===== src/rtl/transfer_sched_pkg.sv =====
// Shared types and defaults for the address-generator transfer scheduler.
package transfer_sched_pkg;

    typedef enum logic [1:0] {
        IDLE   = 2'd0,
        START  = 2'd1,
        STREAM = 2'd2,
        DONE   = 2'd3
    } state_t;

    localparam int DEF_ADDR_WIDTH = 16;
    localparam int DEF_LEN_WIDTH  = 12;

    localparam logic DIR_LOAD = 1'b0;
    localparam logic DIR_BACK = 1'b1;

endpackage


===== src/rtl/transfer_scheduler_rr_arbiter.sv =====
// Combinational round-robin pick: first set request at or after ptr, wrapping modulo N.
module rr_arbiter #(
    parameter  int N  = 3,
    localparam int IW = (N > 1) ? $clog2(N) : 1
) (
    input  logic [N-1:0]  req,
    input  logic [IW-1:0] ptr,
    output logic [N-1:0]  gnt,
    output logic [IW-1:0] index
);

    logic [IW:0] cand;
    logic        found;

    always_comb begin
        gnt   = '0;
        index = '0;
        found = 1'b0;
        cand  = '0;
        for (int off = 0; off < N; off++) begin
            // One extra bit so ptr+off cannot overflow before the modulo fold
            cand = {1'b0, ptr} + (IW+1)'(off);
            if (cand >= (IW+1)'(N)) begin
                cand = cand - (IW+1)'(N);
            end
            if (!found && req[cand[IW-1:0]]) begin
                gnt[cand[IW-1:0]] = 1'b1;
                index             = cand[IW-1:0];
                found             = 1'b1;
            end
        end
    end

endmodule


===== src/rtl/transfer_scheduler.sv =====
// Shares the address generator among N_REQ transfer clients: arbitrates, latches the
// winner's request, drives the generator controls beat by beat and pulses completion.
module transfer_scheduler
    import transfer_sched_pkg::*;
#(
    parameter  int N_REQ      = 3,
    parameter  int ADDR_WIDTH = DEF_ADDR_WIDTH,
    parameter  int LEN_WIDTH  = DEF_LEN_WIDTH,
    localparam int IW         = (N_REQ > 1) ? $clog2(N_REQ) : 1
) (
    input  logic                        core_clk,
    input  logic                        reset,
    input  logic [N_REQ-1:0]            req,
    input  logic [N_REQ*ADDR_WIDTH-1:0] req_base,
    input  logic [N_REQ*LEN_WIDTH-1:0]  req_len,
    input  logic [N_REQ-1:0]            req_dir,
    output logic [N_REQ-1:0]            grant,
    output logic [N_REQ-1:0]            done,
    input  logic                        beat,
    output logic                        busy,
    output logic                        ag_enable,
    output logic                        ag_transfer,
    output logic                        ag_increment,
    output logic                        ag_direct_back_path,
    output logic [ADDR_WIDTH-1:0]       ag_base_address
);

    state_t                state_reg;
    logic [IW-1:0]         rr_ptr_reg;
    logic [IW-1:0]         owner_reg;
    logic [LEN_WIDTH-1:0]  beat_cnt_reg;
    logic [LEN_WIDTH-1:0]  len_reg;
    logic [ADDR_WIDTH-1:0] base_reg;
    logic                  dir_reg;

    logic [N_REQ-1:0]      arb_gnt;
    logic [IW-1:0]         arb_index;
    logic [N_REQ-1:0]      owner_onehot;
    logic [ADDR_WIDTH-1:0] base_arr [N_REQ];
    logic [LEN_WIDTH-1:0]  len_arr  [N_REQ];

    generate
        for (genvar gi = 0; gi < N_REQ; gi++) begin : g_unpack
            assign base_arr[gi]     = req_base[gi*ADDR_WIDTH +: ADDR_WIDTH];
            assign len_arr[gi]      = req_len[gi*LEN_WIDTH +: LEN_WIDTH];
            assign owner_onehot[gi] = (owner_reg == IW'(gi));
        end
    endgenerate

    rr_arbiter #(
        .N (N_REQ)
    ) u_arbiter (
        .req   (req),
        .ptr   (rr_ptr_reg),
        .gnt   (arb_gnt),
        .index (arb_index)
    );

    // Only output that follows the datapath in the same cycle
    assign ag_increment = (state_reg == STREAM) && beat;

    always_ff @(posedge core_clk or posedge reset) begin
        if (reset) begin
            state_reg           <= IDLE;
            rr_ptr_reg          <= '0;
            owner_reg           <= '0;
            beat_cnt_reg        <= '0;
            len_reg             <= '0;
            base_reg            <= '0;
            dir_reg             <= DIR_LOAD;
            grant               <= '0;
            done                <= '0;
            busy                <= 1'b0;
            ag_enable           <= 1'b0;
            ag_transfer         <= 1'b0;
            ag_direct_back_path <= 1'b0;
            ag_base_address     <= '0;
        end else begin
            // Output registers present the decode of the state being left this edge
            busy                <= (state_reg != IDLE);
            ag_base_address     <= base_reg;
            ag_direct_back_path <= dir_reg;
            grant               <= '0;
            done                <= '0;
            ag_enable           <= 1'b0;
            ag_transfer         <= 1'b0;
            case (state_reg)
                IDLE: begin
                    if (|arb_gnt) begin
                        owner_reg <= arb_index;
                        base_reg  <= base_arr[arb_index];
                        len_reg   <= len_arr[arb_index];
                        dir_reg   <= req_dir[arb_index];
                        state_reg <= (len_arr[arb_index] == '0) ? DONE : START;
                    end
                end
                START: begin
                    grant       <= owner_onehot;
                    ag_enable   <= 1'b1;
                    ag_transfer <= 1'b1;
                    state_reg   <= STREAM;
                end
                STREAM: begin
                    grant       <= owner_onehot;
                    ag_enable   <= 1'b1;
                    ag_transfer <= 1'b1;
                    if (beat) begin
                        beat_cnt_reg <= beat_cnt_reg + LEN_WIDTH'(1);
                        if (beat_cnt_reg == len_reg - LEN_WIDTH'(1)) begin
                            state_reg <= DONE;
                        end
                    end
                end
                DONE: begin
                    done         <= owner_onehot;
                    beat_cnt_reg <= '0;
                    rr_ptr_reg   <= (owner_reg == IW'(N_REQ - 1)) ? '0 : owner_reg + IW'(1);
                    state_reg    <= IDLE;
                end
                default: state_reg <= IDLE;
            endcase
        end
    end

endmodule

===== config.mk =====
export PLATFORM = asap7
export DESIGN_NAME = transfer_scheduler
export DESIGN_NICKNAME = d
export VERILOG_FILES = /design/src/rtl/transfer_sched_pkg.sv /design/src/rtl/transfer_scheduler_rr_arbiter.sv /design/src/rtl/transfer_scheduler.sv
export SDC_FILE = /design/constraint.sdc
export NUM_CORES = 1
export LEC_CHECK = 0
export ABC_AREA = 1
export BUFFER_PORTS_ARGS = -buffer_cell BUFx2_ASAP7_75t_R
export CAP_MARGIN = 20
export CORE_MARGIN = 2
export CORE_UTILIZATION = 35
export CORNER = TC
export CTS_BUF_LIST = BUFx8_ASAP7_75t_R
export CTS_CLUSTER_DIAMETER = 25
export DETAILED_ROUTE_END_ITERATION = 16
export SYNTH_ARGS = -nofsm -noshare
export SYNTH_HDL_FRONTEND = slang
export SYNTH_SLANG_ARGS = --single-unit

===== constraint.sdc =====
# times in ps, capacitances in fF
create_clock -name core_clk -period 455 [get_ports core_clk]
set_input_delay 45.5 -clock core_clk [delete_from_list [all_inputs] [get_ports core_clk]]
set_output_delay 45.5 -clock core_clk [all_outputs]
set_load 0.5 [all_outputs]

==> impl_results.md, run 1 <==
- Pwr dens: 14800 nW/µm²
- Dpl cell area: 79.64 µm²
- CP Launch Type: flop
- GRT overflow: 0
- Vias in the first global route: 4563
- Core area: between 150 and 200 µm²
- Syn. warnings: 1
- # IOs: 120
- Post-synthesis simple-gate area fraction: 23.76%
- Starting DRT DRC Count: 84
- Antenna diodes: 0
- Max Cap Viol: 0
- Pre-Repair DR Iteration Count: 2
- Final Wtd Congestion: 0.5628
- Final Max Slew Viols: 0
- Post-CTS setup buffer count: 0
- Min-Delay Path Class: in2async
- Clock skew: just over 3 ps
- WL M3: roughly 710 µm
- Crit path kind: reg2reg
- Max-slew headroom: a little under half
- Largest net degree at the start of global routing: 46
- # setup viols final: 0
- Post-cts resize count: 0
- Nets: between 700 and 800
- Ratio of cells with drive above 1 in the final layout: between 30 and 40%
- Width of the chip: approximately 18 µm
- Flop and latch count out of synthesis: ~70
- DR vias: 4813
- Crit-path max FO: 27
- Crit path DAT: 467 ps
- Syn Area/Cell: 0.1362 µm²
- DR WL/cell: 1.983 µm
- Fin cells: 780
- CTS tree: built
- Die Y: about 18 µm
- XOR/XNOR share of the synthesized area: between 3 and 4%
- Final Util: between 40% and 50%
- Largest family of logic cells by synthesized area: simple AND/OR/NAND/NOR gates
- First-pass GRT wire length: ~2400 µm
- Initial cell density of the core: 35.90%
- Die area: around 320 µm²
- Worst setup EP type: flop
- Max Used Layer: M5
- GRT Total Usage: around 6%
- Number of port buffers: ~120
- Worst path required time: 491 ps
- Synth cell types: 33
- Setup TNS: 0 ps
- Tot Pwr: around 1200 µW
- Mapped Area: about 66 µm²
- CTS Sinks: 72
- Post-synthesis compound-gate area fraction: a little under a quarter
- Most common library cell in the layout ignoring fill and taps: BUFx2
- Post-synthesis sequential area ratio: approximately two fifths
- Hold Fails Final Rpt: 0
- Std cell rows: 50
- Maximum vdd drop: slightly below 4 mV
- Clk Latency, worst-skew pair: about 55 ps
- Most frequent cells in the layout: BUFx2, INVx1, DFFASRHQNx1, TIEHIx1, NOR2x1
- P&R area growth vs syn: 23.69%
- M4 Wirelength: between 100 and 150 µm
- Worst slew pin tran: 171.0 ps
- Final period util: 94.75%
- RSZ-0062 raised after global routing: false
- CTS Buf Count: 9
- Final-layout fill cell count: between 900 and 1000
- Status: complete, no violations
- Synth Instances: ~500
- Routed WL: roughly 1500 µm
- Clock Path Buffers: 2
- CTS H-tree lvls: 3
- Adder-Cell Fraction of Synth Area: 0%
- Residual DRC count: 0
- Post-DP HPWL: 1251 µm
- Vias/cell: a little over 6
- # hold bufs at CTS: 0
- WL M2: between 500 and 600 µm
- Lkg Pwr: around 0.053 µW
- Clock slew at reported path FFs: approximately 17 ps
- Period minus WS final: ~430 ps
- Final ANT Viol Nets: 0
- Max Clock Freq: 2320 MHz
- Root buffer cell: BUFx8
- Inst Count DP: roughly 760
- Final Cell Area: ~82 µm²
## worst paths after layout
kind | slack [ps] | endpoint | depth (start not counted) | startpoint
worst max register to register | 24 | state_reg[1]$_DFFE_PP0P_ | 13 | rr_ptr_reg[0]$_DFFE_PP0P_
worst min-delay path | 23 | base_reg[11]$_DFFE_PP0P_ | 2 | reset
worst max-delay path | 24 | state_reg[1]$_DFFE_PP0P_ | 13 | rr_ptr_reg[0]$_DFFE_PP0P_
min in group core_clk | 27 | base_reg[11]$_DFFE_PP0P_ | 3 | req_base[43]
worst min register to register | 46 | ag_base_address[13]$_DFF_PP0_ | 1 | base_reg[13]$_DFFE_PP0P_
max in group asynchronous | 300 | ag_base_address[3]$_DFF_PP0_ | 3 | reset
## power by group
part | switching (µW) | internal [µW]
clock network | 78.2 | 76.2
registers | 57.5 | 288
logic | 397 | 315
total | 533 | 679
## Yosys cell counts, drive strengths merged
cell type,count,area [µm²]
OAI21,44,5.132
OR2,1,0.08748
OA211,1,0.1166
AND4,1,0.1021
DFFASRHQN,72,27.29
INV,86,3.951
OA21,39,3.980
NAND3,20,3.208
AO22,8,1.050
OR4,2,0.2041
AND3,24,2.100
AND2,5,0.4374
NAND2,35,3.295
OR3,5,0.4374
NOR3,4,0.6415
XOR2,11,1.764
NOR2,55,4.986
AO21,31,2.712
TIEHI,1,0.04374
BUF,20,2.100
OR5,2,0.2333
AO32,1,0.1166
XNOR2,2,0.3208
AOI21,15,1.750
AO221,1,0.1458
## cell type report
class / instances / area, µm² / share of cell area (%)
tie cells: 72 / 3.149 / 3.845
inverters: 86 / 3.966 / 4.842
multi-input cells: 307 / 32.82 / 40.07
clock inverters: 7 / 0.6853 / 0.8367
well taps: 100 / 2.916 / 3.561
repair buffers: 127 / 9.492 / 11.59
clock buffers: 9 / 1.575 / 1.923
flip-flops and latches: 72 / 27.29 / 33.33
## cells by family (layout without fill, tap and decap cells)
| family | count (synthesis) | count (layout) |
|---|---|---|
| and+or+nand+nor | 154 | 154 |
| buffers and inverters | 106 | 229 |
| AOI/OAI and AO/OA | 140 | 140 |
| other | 1 | 72 |
| xor gates and xnor gates | 13 | 13 |
| DFF | 72 | 72 |
## critical path, cell delays in order, from the launching register on
cell and delay (ps):
DFFASRHQNx1 92, NAND2x1 44, AOI21x1 22, INVx1 16, NAND2x1 12, NOR2x1 16
AOI21x1 32, NAND2x2 69, NOR3x1 35, NOR2x1 23, NAND2x1 13, NOR2x1 14
NAND2x1 10, OAI21x1 12
## stage by stage
stage | setup slack [ps] | hold WS [ps]
5_1_grt | 1.304 | 23.11
3_5_place_dp | 20.73 | 49.17
2_1_floorplan | 73.87 | 48.28
4_1_cts | 21.00 | 22.23
6_report | 23.90 | 22.62
3_3_place_gp | 30.30 | 48.53
## routing by layer
layer | GRT usage [%] | vias up
M5 | 3.401 | 0
M7 | 0 | -
M2 | 12.54 | 2576
M6 | 0 | 0
M3 | 11.04 | 267
M1 | - | 1878
M4 | 2.472 | 92
Note: power is estimated with default switching activity, not from simulation.
==> run 2, diff against run 1 <==
--- a/config.mk
+++ b/config.mk
@@ -16,4 +16,7 @@
 export DETAILED_ROUTE_END_ITERATION = 16
 export SYNTH_ARGS = -nofsm -noshare
 export SYNTH_HDL_FRONTEND = slang
+export SYNTH_HIERARCHICAL = 1
+export SYNTH_MINIMUM_KEEP_SIZE = 0
 export SYNTH_SLANG_ARGS = --single-unit
+export TNS_END_PERCENT = 50
==> impl_results.md, run 2 <==
- Width of the chip: 17.73 µm (-0.14%)
- Post-CTS setup buffer count: 0 (unchanged)
- Worst slew pin tran: 215.8 ps (+44.86 ps)
- CP Depth: 14 (+1)
- Routed WL: 1621 µm (+4.8%)
- Lkg Pwr: 0.05428 µW (+2.1%)
- Clock skew: 3.068 ps (+0.01188 ps)
- Die area: 314.3 µm² (-0.27%)
- First-pass GRT wire length: 2508 µm (+4.3%)
- Nets: 761 (-0.91%)
- CP Launch Type: flop
- Crit-path slowest cell: DFFASRHQNx1
- Final ANT Viol Nets: 0 (unchanged)
- Min-Delay Path Class: in2reg
- Ratio of cells with drive above 1 in the final layout: 34.67% (+3.3 points)
- Vias in the first global route: 4826 (+5.8%)
- Syn. warnings: 33 (+32)
- Final Util: 44.09% (-0.31 points)
- P&R area growth vs syn: 23.27%
- Post-Place Worst Slack: 3.630 ps (-17.10 ps)
- RSZ-0062 raised after global routing: false
- Cell Chain, Critical Path: INVx2 -> INVx8 -> NAND2x2 -> INVx3 -> AOI21x1 -> OA31x2 -> NAND2x2 -> INVx3 -> NOR2x1 -> AO32x1 -> NOR2x1 -> AND4x1 -> AOI21x1 -> AOI21x1
- Root buffer cell: BUFx8
- CTS H-tree lvls: 3 (unchanged)
- Hold Fails Final Rpt: 0 (unchanged)
- Maximum vdd drop: 2.927 mV (-26%)
- Worst hold slack: 19.69 ps (-2.928 ps)
- Post-synthesis sequential area ratio: 41.37% (+0.15 points)
- Pre-Repair DR Iteration Count: 4 (+2)
- Top cells by count, synth: INVx1, DFFASRHQNx1, NOR2x1, AO21x1, NAND2x1
- Crit path DAT: 468 ps (about the same)
- Inst Count DP: 757 (-0.92%)
- Most used DFF post-synth: DFFASRHQNx1
- Crit path kind: reg2reg
- Worst path required time: 490 ps (about the same)
- CTS Buf Count: 9 (unchanged)
- Status: complete, no violations
- Hold_sp: beat
- Synth Instances: 486 (unchanged)
- Area contributors post-synth: DFFASRHQNx1, NOR2x1, INVx1
- CTS tree: built
- DR WL/cell: 2.100 µm (+5.9%)
- Syn Area/Cell: 0.1358 µm² (-0.35%)
- Initial cell density of the core: 35.77% (-0.13 points)
- Clk Latency, worst-skew pair: 54 ps (about the same)
- Final setup margin: 22.72 ps (-1.180 ps)
- Starting DRT DRC Count: 170 (+100%)
- WP buf/inv: 4 (+3)
- Fin cells: 772 (-1.0%)
- Crit-path max FO: 16 (-41%)
- Hold EP: beat_cnt_reg[1]$_DFFE_PP0P_
- Core area: 184.4 µm² (unchanged)
- Residual DRC count: 0 (unchanged)
- Most common library cell in the layout ignoring fill and taps: BUFx2
- Std cell rows: 50 (unchanged)
- DR vias: 4935 (+2.5%)
- Reg2Reg Depth: 14 (+1)
- Ys async rst share: 100.0% (unchanged)
- Antenna diodes: 0 (unchanged)
- Vias/cell: 6.392 (+3.6%)
- Largest net degree at the start of global routing: 46 (unchanged)
- Post-DP HPWL: 1331 µm (+6.4%)
- Worst path most repeated cell: AOI21x1
- Max-slew headroom: 32.55% (-14 points)
- Most frequent cells in the layout: BUFx2, INVx1, DFFASRHQNx1, TIEHIx1, NOR2x1
- Cell family with most CP delay: simple AND/OR/NAND/NOR gates
- Max Clock Freq: 2313 MHz (-0.27%)
- Setup TNS: 0 ps (unchanged)
- Die Y: 17.73 µm (-0.14%)
- Worst setup EP type: flop
- R2r endpoint: state_reg[1]$_DFFE_PP0P_
- Cells on Worst Hold Path: 2
- Period minus WS final: 432.3 ps (+1.180 ps)
- Final period util: 95.01% (+0.26 points)
- Slowest stage delay, CP: 60 ps (-32 ps)
- GRT Total Usage: 6.242% (+0.27 points)
- GRT overflow: 0 (unchanged)
- Worst r2r src: rr_ptr_reg[0]$_DFFE_PP0P_
- # IOs: 120 (unchanged)
- CTS Sinks: 72 (unchanged)
- Number of port buffers: 119 (unchanged)
- Most frequent cell after synthesis: INVx1
- # setup viols final: 0 (unchanged)
- Final Wtd Congestion: 0.5731 (+1.8%)
- Top cell type's share of synthesized area: 41.37% (+0.15 points)
- Final Max Slew Viols: 0 (unchanged)
- Synth cell types: 40 (+21%)
- Flop and latch count out of synthesis: 72 (unchanged)
- Mapped Area: 65.98 µm² (-0.35%)
- Clock Path Buffers: 2 (unchanged)
- Clock slew at reported path FFs: 16 ps (about the same)
- Pwr dens: 12610 nW/µm² (-15%)
- Worst reg2reg setup slack: 23 ps (about the same)
- Biggest area consumer among synthesized cells: DFFASRHQNx1
- Max Cap Viol: 0 (unchanged)
## run 2: cell families after synthesis
| logic type | Yosys count | share of synthesized area, % |
|---|---|---|
| other | 1 | 0.06630 |
| and+or+nand+nor | 170 | 25.88 |
| xor gates and xnor gates | 13 | 3.227 |
| AOI/OAI and AO/OA | 114 | 19.12 |
| DFF | 72 | 41.37 |
| buffers and inverters | 116 | 10.34 |
## run 2: where the power goes
group	internal, µW	switching [µW]	leakage, µW
clock	79.2	72.3	0.00281
sequential	282	67.1	0.0121
combinational	254	271	0.0393
## run 2: layout make-up
class	count	area (µm²)
tie cells	72	3.149
multi-input cells	297	31.81
fillers	974	103.1
repair buffers	129	9.667
clock inverters	5	0.5978
well taps	100	2.916
inverters	87	4.141
clock buffers	10	1.750
flip-flops and latches	72	27.29
## run 2: routing by layer
| layer | vias to the layer above | global-route usage, % | routed length (µm) |
|---|---|---|---|
| M1 | 1865 | - | - |
| M2 | 2651 | 11.12 | 527 |
| M3 | 260 | 12.65 | 791 |
| M4 | 159 | 1.793 | 99 |
| M5 | 0 | 5.133 | 202 |
| M6 | 0 | 0 | 0 |
| M7 | - | 0 | 0 |
## run 2: worst max-delay path by stage
stage	end	slack, ps	start
finish	state_reg[1]$_DFFE_PP0P_	23	rr_ptr_reg[0]$_DFFE_PP0P_
global route	state_reg[1]$_DFFE_PP0P_	6	rr_ptr_reg[0]$_DFFE_PP0P_
CTS	state_reg[1]$_DFFE_PP0P_	4	rr_ptr_reg[0]$_DFFE_PP0P_
detailed placement	state_reg[1]$_DFFE_PP0P_	4	rr_ptr_reg[0]$_DFFE_PP0P_
global placement	state_reg[1]$_DFFE_PP0P_	17	rr_ptr_reg[0]$_DFFE_PP0P_
floorplan	state_reg[1]$_DFFE_PP0P_	32	rr_ptr_reg[0]$_DFFE_PP0P_
## run 2: worst register-to-register path, stage delays in order (launching register included)
cell and delay, ps:
DFFASRHQNx1 60, INVx2 33, INVx8 16, NAND2x2 21, INVx3 11, AOI21x1 14
OA31x2 32, NAND2x2 21, INVx3 32, NOR2x1 46, AO32x1 55, NOR2x1 14
AND4x1 34, AOI21x1 15, AOI21x1 12
## run 2: what timing repair did
| item | CTS | global route |
|---|---|---|
| hold buffers | 0 | 0 |
| hold endpoints to repair | 0 | 0 |
| endpoints found under the setup margin | 0 | 1 |
| resized for setup | 0 | 1 |
## run 2: stage by stage
step	instance area, µm²	total power, µW
2_1_floorplan	69.08	807.8
3_3_place_gp	78.97	873.5
3_5_place_dp	78.97	880.7
4_1_cts	81.31	1032
5_1_grt	81.33	1069
6_report	81.33	1025
==> run 3, diff against run 2 <==
--- a/config.mk
+++ b/config.mk
@@ -5,7 +5,6 @@
 export SDC_FILE = /design/constraint.sdc
 export NUM_CORES = 1
 export LEC_CHECK = 0
-export ABC_AREA = 1
 export BUFFER_PORTS_ARGS = -buffer_cell BUFx2_ASAP7_75t_R
 export CAP_MARGIN = 20
 export CORE_MARGIN = 2
==> impl_results.md, run 3 <==
- Status: complete, no violations
- Ys async rst share: 100.0% (unchanged)
- Post-Place Worst Slack: 41.47 ps (+37.84 ps)
- Biggest area consumer among synthesized cells: DFFASRHQNx1
- Period minus WS final: 410.6 ps (-21.64 ps)
- Final Wtd Congestion: 0.5531 (-3.5%)
- CTS tree: built
- # IOs: 120 (unchanged)
- Final setup margin: 44.36 ps (+21.64 ps)
- Vias/cell: 6.244 (-2.3%)
- Worst path required time: 489 ps (-2 ps)
- R2r endpoint: state_reg[1]$_DFFE_PP0P_
- Routed WL: 1382 µm (-15%)
- Max Used Layer: M5
- GRT Total Usage: 5.825% (-0.42 points)
- Die area: 287.4 µm² (-8.6%)
- CTS Sinks: 72 (unchanged)
- Worst slew pin tran: 129.3 ps (-86.59 ps)
- Final period util: 90.25% (-4.8 points)
- Most common library cell in the layout ignoring fill and taps: BUFx2
- Syn. warnings: 33 (unchanged)
- Reg2Reg Depth: 11 (-3)
- CTS Buf Count: 9 (unchanged)
- Ratio of cells with drive above 1 in the final layout: 42.33% (+7.7 points)
- Synth cell types: 34 (-15%)
- Inst Count DP: 679 (-10%)
- Critical path startpoint: rr_ptr_reg[0]$_DFFE_PP0P_
- Antenna diodes: 0 (unchanged)
- Max Cap Viol: 0 (unchanged)
- GRT overflow: 0 (unchanged)
- Initial cell density of the core: 36.01% (+0.24 points)
- Area contributors post-synth: DFFASRHQNx1, OA21x2, AO21x1
- Top cells by count, synth: DFFASRHQNx1, INVx1, AO21x1, OA21x2, AND2x2
- P&R area growth vs syn: 25.70%
- Most frequent cells in the layout: BUFx2, DFFASRHQNx1, TIEHIx1, INVx1, AO21x1
- WL M2: 494 µm (-6.3%)
- Lkg Pwr: 0.05744 µW (+5.8%)
- Post-cts resize count: 0 (unchanged)
- Die Y: 16.95 µm (-4.4%)
- Starting DRT DRC Count: 83 (-51%)
- Width of the chip: 16.95 µm (-4.4%)
- Crit path DAT: 444 ps (-23 ps)
- Clk Latency, worst-skew pair: 54 ps (about the same)
- Core area: 163.1 µm² (-12%)
- Clock skew: 3.205 ps (+0.1366 ps)
- Max Clock Freq: 2435 MHz (+5.3%)
- DR WL/cell: 1.991 µm (-5.2%)
- Clock Path Buffers: 2 (unchanged)
- CP Launch Type: flop
- Final Max Slew Viols: 0 (unchanged)
- Most frequent cell after synthesis: DFFASRHQNx1
- Max-slew headroom: 59.61% (+27 points)
- # hold bufs at CTS: 0 (unchanged)
- Hold Fails Final Rpt: 0 (unchanged)
- DR vias: 4333 (-12%)
- Worst r2r src: rr_ptr_reg[0]$_DFFE_PP0P_
- RSZ-0062 raised after global routing: false
- Crit path kind: reg2reg
- M4 Wirelength: 187 µm (+89%)
- First-pass GRT wire length: 2106 µm (-16%)
- Worst setup path end: state_reg[1]$_DFFE_PP0P_
- Vias in the first global route: 4084 (-15%)
- Std cell rows: 47 (-6.0%)
- Mapped Area: 58.73 µm² (-11%)
- # setup viols final: 0 (unchanged)
- Root buffer cell: BUFx8
- Worst hold slack: 18.04 ps (-1.643 ps)
- Worst setup EP type: flop
- Residual DRC count: 0 (unchanged)
- Post-DP HPWL: 1134 µm (-15%)
- Fin cells: 694 (-10%)
- Setup TNS: 0 ps (unchanged)
- Maximum vdd drop: 1.458 mV (-50%)
- WL M3: 599 µm (-24%)
- Clock slew at reported path FFs: 15 ps (about the same)
- Most used DFF post-synth: DFFASRHQNx1
- Flop and latch count out of synthesis: 72 (unchanged)
- Number of port buffers: 119 (unchanged)
- Nets: 689 (-9.5%)
- Final ANT Viol Nets: 0 (unchanged)
- Syn Area/Cell: 0.1412 µm² (+4.0%)
- Synth Instances: 416 (-14%)
- Post-CTS setup buffer count: 0 (unchanged)
- Min-Delay Path Class: in2async
- Crit-path max FO: 21 (+5)
- Largest net degree at the start of global routing: 44 (-4.3%)
- Pwr dens: 4861 nW/µm² (-61%)
- CTS H-tree lvls: 3 (unchanged)
- Worst reg2reg setup slack: 44 ps (+22 ps)
- Post-synthesis sequential area ratio: 46.47% (+5.1 points)
- Top cell type's share of synthesized area: 46.47% (+5.1 points)
- Pre-Repair DR Iteration Count: 4 (unchanged)
## run 3: cell families after synthesis
| group | synth area share [%] |
|---|---|
| AND/OR/NAND/NOR | 15.76 |
| buffers and inverters | 8.739 |
| flip-flops | 46.47 |
| XOR/XNOR | 5.462 |
| other | 0.07448 |
| AO/OA/AOI/OAI | 23.49 |
## run 3: worst min-delay path by stage
stage                            start                            to  slack [ps]  depth (start not counted)
4_1_cts                          reset         ag_transfer$_DFF_PP0_          20                          2
3_5_place_dp   base_reg[6]$_DFFE_PP0P_  ag_base_address[6]$_DFF_PP0_          50                          1
6_report                         reset         ag_transfer$_DFF_PP0_          18                          2
2_1_floorplan  base_reg[0]$_DFFE_PP0P_  ag_base_address[0]$_DFF_PP0_          49                          1
3_3_place_gp   base_reg[3]$_DFFE_PP0P_  ag_base_address[3]$_DFF_PP0_          50                          1
5_1_grt                          reset         ag_transfer$_DFF_PP0_          19                          2
## run 3: cell type report
cell class,count,area (µm²)
sequential,72,27.29
fill,886,89.27
inverter,67,3.003
tap,94,2.741
timing repair buffer,126,9.346
multi-input combinational,248,26.26
clock buffer,9,1.575
clock inverter,6,0.4520
tie,72,3.149
## run 3: layer usage
layer / global-route usage, % / up-vias
M7: 0 / -
M6: 0 / 0
M5: 2.816 / 0
M4: 3.772 / 75
M3: 10.48 / 272
M2: 11.82 / 2306
M1: - / 1680
## run 3: report_power, final
group	internal, µW	total, µW	switching [µW]	leakage [µW]
Clock	72.4	142	69.3	0.00263
Sequential	127	140	12.9	0.0112
Combinational	44.1	77.2	33.1	0.0436
## run 3: metrics by stage
| step | total power, µW | utilization (%) | cell area (µm²) |
|---|---|---|---|
| after CTS | 360.5 | 45.26 | 73.82 |
| after floorplan | 203.4 | - | 61.83 |
| final | 358.8 | 45.26 | 73.82 |
| after detailed placement | 219.6 | 44.02 | 71.79 |
| after global placement | 218.5 | 44.02 | 71.79 |
| after global routing | 371.9 | 45.26 | 73.82 |
## run 3: critical path, cell delays in order, from the launching register on
cell and delay (ps):
DFFASRHQNx1 55, INVx1 25, INVx3 14, AO21x1 24, AOI221x1 23, INVx1 38, AND2x2 41, BUFx3 34
AO22x1 36, OR4x1 38, OR4x1 43, AOI22x1 15
